<file path="config.mk">
export PLATFORM = ihp-sg13g2
export DESIGN_NAME = ps2_rx
export DESIGN_NICKNAME = d
export VERILOG_FILES = /design/src/rtl/ps2_rx.sv
export SDC_FILE = /design/constraint.sdc
export NUM_CORES = 1
export LEC_CHECK = 0
export BUFFER_PORTS_ARGS = -buffer_cell sg13g2_buf_2
export CAP_MARGIN = 15
export CORE_ASPECT_RATIO = 0.6
export CORE_MARGIN = 18
export CORE_UTILIZATION = 45
export DETAILED_ROUTE_END_ITERATION = 12
export PLACE_DENSITY = 0.69
export SLEW_MARGIN = 20
export SYNTH_ARGS = -nofsm -noshare
export SYNTH_HDL_FRONTEND = slang
export SYNTH_SLANG_ARGS = --single-unit
</file>
<file path="constraint.sdc">
create_clock -name clk -period 2.98 [get_ports clk]
set_input_delay 0.149 -clock clk [delete_from_list [all_inputs] [get_ports clk]]
set_output_delay 0.149 -clock clk [all_outputs]
set_load 0.01 [all_outputs]
</file>
<file path="src/rtl/ps2_rx.sv">
// PS/2 device-to-host frame receiver: pin synchronisation, glitch filtering,
// 11-bit frame deserialisation with odd-parity and stop-bit checking, and an
// inter-edge timeout that abandons stalled partial frames.
module ps2_rx #(
    parameter int unsigned FILTER_LEN     = 8,
    parameter int unsigned TIMEOUT_CYCLES = 12000
) (
    input  logic       clk,
    input  logic       reset,
    input  logic       ps2_clk,
    input  logic       ps2_data,
    output logic [7:0] data_out,
    output logic       data_valid,
    output logic       frame_err,
    output logic       idle
);

    localparam int unsigned FCNT_W = $clog2(FILTER_LEN + 1);
    localparam int unsigned TMO_W  = $clog2(TIMEOUT_CYCLES + 1);

    typedef enum logic [1:0] {
        S_IDLE,
        S_DATA,
        S_PARITY,
        S_STOP
    } state_t;

    logic              clk_s1_q, clk_s2_q, data_s1_q, data_s2_q;
    logic              clk_f_q, clk_f_d, data_f_q, data_f_d;
    logic [FCNT_W-1:0] clk_fcnt_q, clk_fcnt_d, data_fcnt_q, data_fcnt_d;
    logic              fall_q, fall_d;

    state_t            state_q;
    logic [2:0]        bit_cnt_q;
    logic [7:0]        shift_q;
    logic              parity_q;
    logic [TMO_W-1:0]  tmo_q;
    logic [7:0]        data_out_q;
    logic              data_valid_q, frame_err_q, idle_q;

    // Two-flop synchronisers; lines idle high so they reset to 1
    always_ff @(posedge clk) begin
        if (reset) begin
            clk_s1_q  <= 1'b1;
            clk_s2_q  <= 1'b1;
            data_s1_q <= 1'b1;
            data_s2_q <= 1'b1;
        end else begin
            clk_s1_q  <= ps2_clk;
            clk_s2_q  <= clk_s1_q;
            data_s1_q <= ps2_data;
            data_s2_q <= data_s1_q;
        end
    end

    // Glitch filters: flip only after FILTER_LEN consecutive differing samples
    always_comb begin
        clk_f_d     = clk_f_q;
        clk_fcnt_d  = '0;
        data_f_d    = data_f_q;
        data_fcnt_d = '0;
        if (clk_s2_q != clk_f_q) begin
            if (clk_fcnt_q == FCNT_W'(FILTER_LEN - 1)) clk_f_d = clk_s2_q;
            else clk_fcnt_d = clk_fcnt_q + FCNT_W'(1);
        end
        if (data_s2_q != data_f_q) begin
            if (data_fcnt_q == FCNT_W'(FILTER_LEN - 1)) data_f_d = data_s2_q;
            else data_fcnt_d = data_fcnt_q + FCNT_W'(1);
        end
        fall_d = clk_f_q & ~clk_f_d;
    end

    // Filter state and registered falling-edge event
    always_ff @(posedge clk) begin
        if (reset) begin
            clk_f_q     <= 1'b1;
            data_f_q    <= 1'b1;
            clk_fcnt_q  <= '0;
            data_fcnt_q <= '0;
            fall_q      <= 1'b0;
        end else begin
            clk_f_q     <= clk_f_d;
            data_f_q    <= data_f_d;
            clk_fcnt_q  <= clk_fcnt_d;
            data_fcnt_q <= data_fcnt_d;
            fall_q      <= fall_d;
        end
    end

    // Frame FSM with timeout; an edge event always takes priority over timeout
    always_ff @(posedge clk) begin
        if (reset) begin
            state_q      <= S_IDLE;
            bit_cnt_q    <= '0;
            shift_q      <= '0;
            parity_q     <= 1'b0;
            tmo_q        <= '0;
            data_out_q   <= '0;
            data_valid_q <= 1'b0;
            frame_err_q  <= 1'b0;
            idle_q       <= 1'b1;
        end else begin
            data_valid_q <= 1'b0;
            frame_err_q  <= 1'b0;
            idle_q       <= (state_q == S_IDLE) && clk_f_q;
            if (fall_q) begin
                tmo_q <= '0;
                case (state_q)
                    S_IDLE: begin
                        if (!data_f_q) begin
                            state_q   <= S_DATA;
                            bit_cnt_q <= '0;
                        end
                    end
                    S_DATA: begin
                        shift_q <= {data_f_q, shift_q[7:1]};
                        if (bit_cnt_q == 3'd7) state_q <= S_PARITY;
                        else bit_cnt_q <= bit_cnt_q + 3'd1;
                    end
                    S_PARITY: begin
                        parity_q <= data_f_q;
                        state_q  <= S_STOP;
                    end
                    default: begin
                        if (data_f_q && (^{shift_q, parity_q})) begin
                            data_out_q   <= shift_q;
                            data_valid_q <= 1'b1;
                        end else begin
                            frame_err_q <= 1'b1;
                        end
                        state_q   <= S_IDLE;
                        bit_cnt_q <= '0;
                    end
                endcase
            end else if (state_q == S_IDLE) begin
                tmo_q <= '0;
            end else if (tmo_q == TMO_W'(TIMEOUT_CYCLES - 1)) begin
                frame_err_q <= 1'b1;
                state_q     <= S_IDLE;
                bit_cnt_q   <= '0;
                tmo_q       <= '0;
            end else if (tmo_q != TMO_W'(TIMEOUT_CYCLES)) begin
                tmo_q <= tmo_q + TMO_W'(1);
            end
        end
    end

    assign data_out   = data_out_q;
    assign data_valid = data_valid_q;
    assign frame_err  = frame_err_q;
    assign idle       = idle_q;

endmodule
</file>
==> results of run 1 <==
layer usage:
| metal | vias to the layer above | wire, µm | GRT usage | share of wire |
|---|---|---|---|---|
| Metal3 | 38 | 3198 | 0.08890 | 0.48 |
| Metal4 | 0 | 130 | 0 | 0.020 |
| Metal5 | - | 0 | 0 | 0 |
| Metal2 | 777 | 3292 | 0.1084 | 0.50 |
| Metal1 | 998 | - | - | - |
layout make-up:
| type | count | area (µm²) | area share |
|---|---|---|---|
| Sequential cell | 54 | 2645 | 0.4961 |
| Multi-Input combinational cell | 186 | 1927 | 0.3613 |
| Tie cell | 54 | 391.9 | 0.07349 |
| Timing Repair Buffer | 24 | 199.6 | 0.03743 |
| Clock buffer | 9 | 130.6 | 0.02450 |
| Inverter | 5 | 27.22 | 0.005104 |
| Clock inverter | 2 | 10.89 | 0.002042 |
metrics by stage:
stage	setup slack [ns]	hold WS (ns)	total power [mW]	instance area [µm²]	std cells
finish	1.633	0.07795	1.251	5333	334
global route	1.526	0.05010	1.288	5333	334
CTS	1.630	0.06897	1.260	5333	334
detailed placement	1.640	0.2699	1.001	5191	323
global placement	1.659	0.2718	1.000	5191	323
floorplan	1.885	0.2521	0.9967	5091	308
final timing paths:
| kind | slack [ns] | end | start | cells after the start |
|---|---|---|---|---|
| setup / recovery | 1.63 | data_out[0] | shift_q[2] | 6 |
| hold / removal | 0.08 | data_s1_q | ps2_data | 2 |
| setup reg to reg | 1.63 | data_out[0] | shift_q[2] | 6 |
| hold reg to reg | 0.28 | fall_q | clk_fcnt_q[3] | 1 |
synthesized netlist by cell type:
cell      number
a21o_1         4
a21oi_1       12
a221oi_1       2
a22oi_1        1
and2_1         5
and3_1         2
and4_1         3
and4_2         1
buf_1          6
buf_2          1
buf_8          2
dfrbpq_1      54
inv_1          5
mux2_1        11
mux2_2         1
nand2_1       31
nand2b_1       3
nand3_1        7
nand4_1        5
nor2_1        25
nor2_2         3
nor2b_1       20
nor3_1         3
nor4_1         6
o21ai_1        6
or2_1          7
or3_1          3
tiehi          1
xnor2_1       12
xor2_1        13
worst max-delay path: stages (launching register included):
cell and delay [ns]:
dfrbpq_1 0.23, xnor2_1 0.12, xnor2_1 0.15, and4_1 0.20
mux2_2 0.11, buf_1 0.21, mux2_1 0.21
flip-flops by register name (all words and copies together) (netlist names):
| signal | count |
|---|---|
| bit_cnt_q | 3 |
| tmo_q | 14 |
| clk_fcnt_q | 4 |
| data_fcnt_q | 4 |
| clk_s1_q | 1 |
| shift_q | 8 |
| data_f_q | 1 |
| parity_q | 1 |
| idle | 1 |
| fall_q | 1 |
| state_q | 2 |
| clk_s2_q | 1 |
| data_s2_q | 1 |
| frame_err | 1 |
| data_valid | 1 |
| clk_f_q | 1 |
| data_out | 8 |
| data_s1_q | 1 |
cell families (layout without fill, tap and decap cells):
group,Yosys count,count (layout),synth area share
xor+xnor,25,25,0.07710
mux,12,12,0.04665
other cells,1,54,0.001542
simple gates,124,124,0.2317
buf+inv,14,40,0.02699
flops,54,54,0.5621
compound gates,25,25,0.05396
power by group through the flow:
stage,clock [mW],combinational [mW],sequential [mW]
3_3_place_gp,0,0.0167,0.983
4_1_cts,0.274,0.0170,0.969
2_1_floorplan,0,0.0135,0.983
6_report,0.263,0.0181,0.970
3_5_place_dp,0,0.0170,0.984
5_1_grt,0.299,0.0210,0.968
layout by cell type, fill, tap and decap left out, types with 9 or more instances in the layout:
| master | count |
|---|---|
| a21oi_1 | 12 |
| buf_1 | 10 |
| buf_2 | 14 |
| buf_4 | 9 |
| dfrbpq_1 | 54 |
| mux2_1 | 11 |
| nand2_1 | 31 |
| nor2_1 | 25 |
| nor2b_1 | 20 |
| tiehi | 54 |
| xnor2_1 | 12 |
| xor2_1 | 13 |
==> impl_metrics.json, run 1 <==
{
  "status": "complete, no violations",
  "fin_crit_ns": 1.347,
  "clk_path_buf_depth": 2,
  "fillerInstances": 543,
  "clock_skew_ns": 0.005964,
  "gp_congestion": 0.4492,
  "maxCapViolCount": 0,
  "crit_path_end_kind": "flip-flop",
  "syn_inst": 255,
  "max_clock_freq_mhz": 742.2,
  "synth_top_area_cell": "dfrbpq_1",
  "p_seq_frac": 0.775,
  "p_sw_uw": 165.0,
  "num-nets-final": 338,
  "clock_latency_ns": 0.24,
  "startpoint_type": "flip-flop",
  "sw_frac_of_total": 0.1319,
  "overflow": 0,
  "crit_arrival_ns": 1.47,
  "dr.pass1.iters": 4,
  "ys_types": 30,
  "drt-wirelength-per-cell_um": 19.82,
  "slew_violations": 0,
  "grt_usage": 0.04887,
  "tightest_slew_ns": 0.2838,
  "synth.area.top_cells": "dfrbpq_1 (56%), nand2_1 (4.8%), mux2_1 (4.2%), xor2_1 (4.0%), nor2_1 (3.9%)",
  "place_hpwl_mm": 5.115,
  "die_w_um": 168.0,
  "io_pins": 15,
  "final_util": 0.5363,
  "nWellTaps": 0,
  "antenna_found_initial": 0,
  "rsz0062_at_grt": "false",
  "yosys.area.top_type_share": 0.5621,
  "synth-seq-cells": 54,
  "hold_buffers": 0,
  "post_cts_resized": 0,
  "area_delta_synth_final_pct": 13.30,
  "hold_class": "in2reg",
  "netlist_area_um2": 4707,
  "hold_violations": 0,
  "ant_nets": 0,
  "grt_start_max_net_pins": 9,
  "synth-warning-count": 1,
  "first_global_vias": 1878,
  "setup_viol": 0,
  "cts_made_buffers": 9,
  "vias_per_cell": 5.428,
  "n_antenna_cell": 0,
  "power_frac_clock": 0.211,
  "rows": 20,
  "ys_seq_area_frac": 0.5621,
  "power_density_nw_per_um2": 234.6,
  "fin_crit_sh": 0.4522,
  "crit_fanout": 8,
  "design.core.area_um2": 9943,
  "drive_above_1_share": 0.08383,
  "slew_headroom": 0.8868,
  "syn_avg_cell_area_um2": 18.46,
  "grt_pass1_wl_mm": 10.81,
  "clk_pin_slew_worst_paths_ns": 0.05,
  "vdd_ir_drop_max_mv": 1.538,
  "post-route-drc-count": 0,
  "num_vias": 1813,
  "drv_fanout": 0,
  "post-cts-setup-buffers": 0,
  "setup_tns_ns": 0,
  "drtIter0Drc": 106,
  "cts_root_buffer": "buf_4",
  "critPathKind": "reg2reg",
  "cts_sinks": 54,
  "htree_levels": 3,
  "numPortBuffers": 14,
  "dieArea_um2": 19360,
  "cellInternalPower_mw": 1.086,
  "critPathRequiredTime_ns": 3.10,
  "power_frac_comb": 0.014,
  "initial_core_util": 0.4734,
  "wirelength_mm": 6.620,
  "power.leakage_nw": 308.1,
  "cts_tree": "built",
  "die_h_um": 115.2
}
(Power assumes the default switching activity.)
==> run 2: changes to the inputs <==
Clock period 2.98 ns to 1.4 ns, I/O delays scaled along.
==> impl_metrics.json, run 2 (synthesis gave the netlist of run 1 again) <==
{
  "gp_congestion": 0.4448,
  "fin_crit_ns": 1.261,
  "power_frac_clock": 0.214,
  "die_w_um": 168.0,
  "drtIter0Drc": 87,
  "vdd_ir_drop_max_mv": 7.016,
  "fillerInstances": 567,
  "drt-wirelength-per-cell_um": 18.78,
  "die_h_um": 115.2,
  "p_seq_frac": 0.770,
  "r2r_start": "shift_q[2]",
  "fin_crit_sh": 0.9010,
  "hold_start": "reset",
  "numPortBuffers": 14,
  "power.total_mw": 2.678,
  "area_delta_synth_final_pct": 14.76,
  "most-common-layout-cells": "dfrbpq_1 (54), tiehi (54), nand2_1 (31)",
  "crit_fanout": 8,
  "grt_usage": 0.04841,
  "nWellTaps": 0,
  "place_hpwl_mm": 4.854,
  "setup_tns_ns": 0,
  "post-cts-setup-buffers": 0,
  "power_frac_comb": 0.016,
  "r2r_cells": 6,
  "sw_frac_of_total": 0.1360,
  "dieArea_um2": 19360,
  "dr.pass1.iters": 4,
  "n_antenna_cell": 0,
  "wirelength_mm": 6.385,
  "hold_class": "in2reg",
  "crit_arrival_ns": 1.38,
  "cts_sinks": 54,
  "hold_depth": 2,
  "holdWs_ns": 0.02304,
  "slew_headroom": 0.8845,
  "reg2reg_to": "data_out[2]",
  "clock_skew_ns": 0.006914,
  "setup_ws_ns": 0.1386,
  "overflow": 0,
  "startpoint_type": "flip-flop",
  "hold_end": "state_q[1]",
  "tightest_slew_ns": 0.2896,
  "io_pins": 15,
  "cts_made_buffers": 9,
  "clock_latency_ns": 0.24,
  "p_sw_uw": 364.3,
  "cts_root_buffer": "buf_4",
  "maxCapViolCount": 0,
  "critPathRequiredTime_ns": 1.52,
  "antenna_found_initial": 0,
  "rows": 20,
  "cts_tree": "built",
  "clk_pin_slew_worst_paths_ns": 0.05,
  "setup_viol": 0,
  "post_cts_resized": 0,
  "critPathKind": "reg2reg",
  "ant_nets": 0,
  "grt_pass1_wl_mm": 10.76,
  "clk_path_buf_depth": 2,
  "num-nets-final": 344,
  "drive_above_1_share": 0.08529,
  "post-route-drc-count": 0,
  "grt_start_max_net_pins": 9,
  "cellInternalPower_mw": 2.314,
  "max_clock_freq_mhz": 792.8,
  "power.leakage_nw": 300.8,
  "hold_violations": 0,
  "htree_levels": 3,
  "first_global_vias": 1873,
  "rsz0062_at_grt": "false",
  "power_density_nw_per_um2": 495.9,
  "r2r_slack_ns": 0.14,
  "largest-register": "tmo_q",
  "drv_fanout": 0,
  "initial_core_util": 0.4734,
  "vias_per_cell": 5.312,
  "status": "complete, no violations",
  "crit_path_end_kind": "flip-flop",
  "hold_buffers": 2,
  "pre_cts_slack_ns": 0.1590,
  "slew_violations": 0,
  "num_vias": 1806,
  "largest_register_ffs": 14,
  "design.core.area_um2": 9943
}
==> run 2: changes by cell type in the layout (fill, tap and decap cells not counted), sizes merged <==
cell	delta
dlygate4sd3	+2
buf	+4
==> run 2: stage by stage <==
step / std cells / util / cell area, µm²
6_report: 340 / 0.5432 / 5401
5_1_grt: 340 / 0.5432 / 5401
4_1_cts: 340 / 0.5432 / 5401
3_5_place_dp: 327 / 0.5257 / 5227
3_3_place_gp: 327 / 0.5257 / 5227
2_1_floorplan: 308 / - / 5091
==> run 2: power groups by stage <==
| stage | registers, mW | logic, mW | clock network (mW) |
|---|---|---|---|
| 6_report | 2.06 | 0.0421 | 0.573 |
| 5_1_grt | 2.06 | 0.0494 | 0.659 |
| 4_1_cts | 2.06 | 0.0404 | 0.602 |
| 3_5_place_dp | 2.09 | 0.0369 | 0 |
| 3_3_place_gp | 2.09 | 0.0369 | 0 |
| 2_1_floorplan | 2.09 | 0.0287 | 0 |
==> run 2: worst max-delay path by stage <==
stage	from	endpoint	slack (ns)	cells past startpoint
global route	shift_q[2]	data_out[2]	0.03	6
finish	shift_q[2]	data_out[2]	0.14	6
CTS	shift_q[1]	data_out[2]	0.14	6
floorplan	tmo_q[1]	tmo_q[12]	0.31	6
detailed placement	shift_q[2]	data_out[2]	0.16	6
global placement	shift_q[6]	data_out[2]	0.18	6
==> run 2: cell type report <==
cell class,count,area [µm²],area share
clock inverters,2,10.89,0.002015
repair buffers,30,268.5,0.04971
tie cells,54,391.9,0.07256
clock buffers,9,130.6,0.02419
multi-input cells,186,1927,0.3567
inverters,5,27.22,0.005039
flip-flops and latches,54,2645,0.4898
==> run 2: layer usage <==
layer | GRT usage | vias up | share of wire | wire length (µm)
Metal1 | - | 1018 | - | -
Metal2 | 0.1098 | 767 | 0.50 | 3197
Metal3 | 0.08622 | 19 | 0.48 | 3095
Metal4 | 0 | 2 | 0.012 | 75
Metal5 | 0 | - | 0.0027 | 17
==> run 2: critical path, cell delays in order (launching register included) <==
cell,delay (ns)
dfrbpq_1,0.23
xnor2_1,0.11
xnor2_1,0.15
and4_1,0.20
mux2_2,0.18
buf_1,0.12
mux2_1,0.16
==> run 3: changes to the inputs <==
Settings changed: MAX_ROUTING_LAYER from default to Metal4, PLACE_DENSITY 0.69 to 0.65.
==> impl_metrics.json, run 3 (synthesis gave the netlist of run 1 again) <==
{
  "post_cts_resized": 0,
  "slew_headroom": 0.8863,
  "n_antenna_cell": 0,
  "cts_made_buffers": 9,
  "power.leakage_nw": 303.2,
  "post-cts-setup-buffers": 0,
  "fin_crit_ns": 1.247,
  "crit_arrival_ns": 1.36,
  "wl_metal2_mm": 3.103,
  "setup_tns_ns": 0,
  "crit_path_end_kind": "flip-flop",
  "overflow": 0,
  "clk_pin_slew_worst_paths_ns": 0.05,
  "antenna_found_initial": 0,
  "power_density_nw_per_um2": 492.1,
  "hold_class": "reg2reg",
  "ant_nets": 0,
  "rsz0062_at_grt": "false",
  "wl_metal3_mm": 3.162,
  "crit_fanout": 8,
  "first_global_vias": 1951,
  "nWellTaps": 0,
  "status": "complete, no violations",
  "hold_violations": 0,
  "dr.pass1.iters": 4,
  "drtIter0Drc": 66,
  "critPathKind": "reg2reg",
  "vias_per_cell": 5.229,
  "max_clock_freq_mhz": 802.2,
  "gp_congestion": 0.5639,
  "clock_skew_ns": 0.009807,
  "clk_path_buf_depth": 2,
  "drv_fanout": 0,
  "clock_latency_ns": 0.23,
  "most-common-layout-cells": "dfrbpq_1 (54), tiehi (54), nand2_1 (31)",
  "drive_above_1_share": 0.08798,
  "design.core.area_um2": 9943,
  "vdd_ir_drop_max_mv": 4.641,
  "maxCapViolCount": 0,
  "dieArea_um2": 19360,
  "numPortBuffers": 14,
  "post-route-drc-count": 0,
  "wirelength_mm": 6.314,
  "grt_pass1_wl_mm": 10.97,
  "num-nets-final": 345,
  "tightest_slew_ns": 0.2851,
  "drt-wirelength-per-cell_um": 18.52,
  "setup_viol": 0,
  "final_util": 0.5460,
  "place_hpwl_mm": 4.861,
  "num_vias": 1783,
  "initial_core_util": 0.4734,
  "cts_tree": "built",
  "startpoint_type": "flip-flop",
  "critPathRequiredTime_ns": 1.51,
  "io_pins": 15,
  "grt_start_max_net_pins": 9,
  "htree_levels": 3,
  "routed-wl-metal4_um": 48,
  "area_delta_synth_final_pct": 15.34,
  "slew_violations": 0,
  "rows": 20,
  "cts_sinks": 54,
  "die_w_um": 168.0,
  "largest-register": "tmo_q",
  "fin_crit_sh": 0.8904,
  "cts_root_buffer": "buf_4",
  "die_h_um": 115.2,
  "grt_usage": 0.06734,
  "largest_register_ffs": 14
}
==> run 3: final cells by class <==
class,count,area [µm²]
Multi-Input combinational cell,186,1927
Timing Repair Buffer,31,295.7
Clock inverter,2,10.89
Fill cell,548,4514
Clock buffer,9,130.6
Inverter,5,27.22
Sequential cell,54,2645
Tie cell,54,391.9
==> run 3: final timing paths <==
path	startpoint	cells past startpoint	end	slack, ns
worst max-delay path	shift_q[2]	6	data_out[5]	0.15
worst min-delay path	clk_fcnt_q[3]	1	fall_q	0.29
worst max register to register	shift_q[2]	6	data_out[5]	0.15
worst min register to register	clk_fcnt_q[3]	1	fall_q	0.29
==> run 3: what timing repair did <==
action | in CTS | in global routing
endpoints found under the hold margin | 3 | 0
hold buffers | 3 | 0
endpoints found under the setup margin | 0 | 0
==> run 3: stage by stage <==
stage	instance area (µm²)	std cells	hold WS, ns	power (mW)	setup slack [ns]
3_3_place_gp	5238	327	0.2356	2.130	0.1823
4_1_cts	5429	341	0.2909	2.691	0.1405
3_5_place_dp	5238	327	0.2386	2.130	0.1484
5_1_grt	5429	341	0.3061	2.752	0.05622
6_report	5429	341	0.2852	2.671	0.1535
2_1_floorplan	5091	308	0.1752	2.121	0.3055
==> run 3: worst max-delay path, cell delays in order, from the launching register on <==
cell and delay, ns:
dfrbpq_1 0.23, xnor2_1 0.11, xnor2_1 0.16, and4_1 0.20
mux2_2 0.11, buf_2 0.14, mux2_1 0.18
==> run 3: metal layers <==
layer	GRT usage	vias up	share of wire
Metal1	-	1011	-
Metal2	0.1075	764	0.49
Metal3	0.08818	8	0.50
Metal5	-	-	0
Metal4	0	0	0.0076
==> run 3: where the power goes <==
group,total (mW),switching [mW],internal [mW]
sequential,2.06,0.00224,2.06
combinational,0.0435,0.0303,0.0132
clock,0.564,0.322,0.242
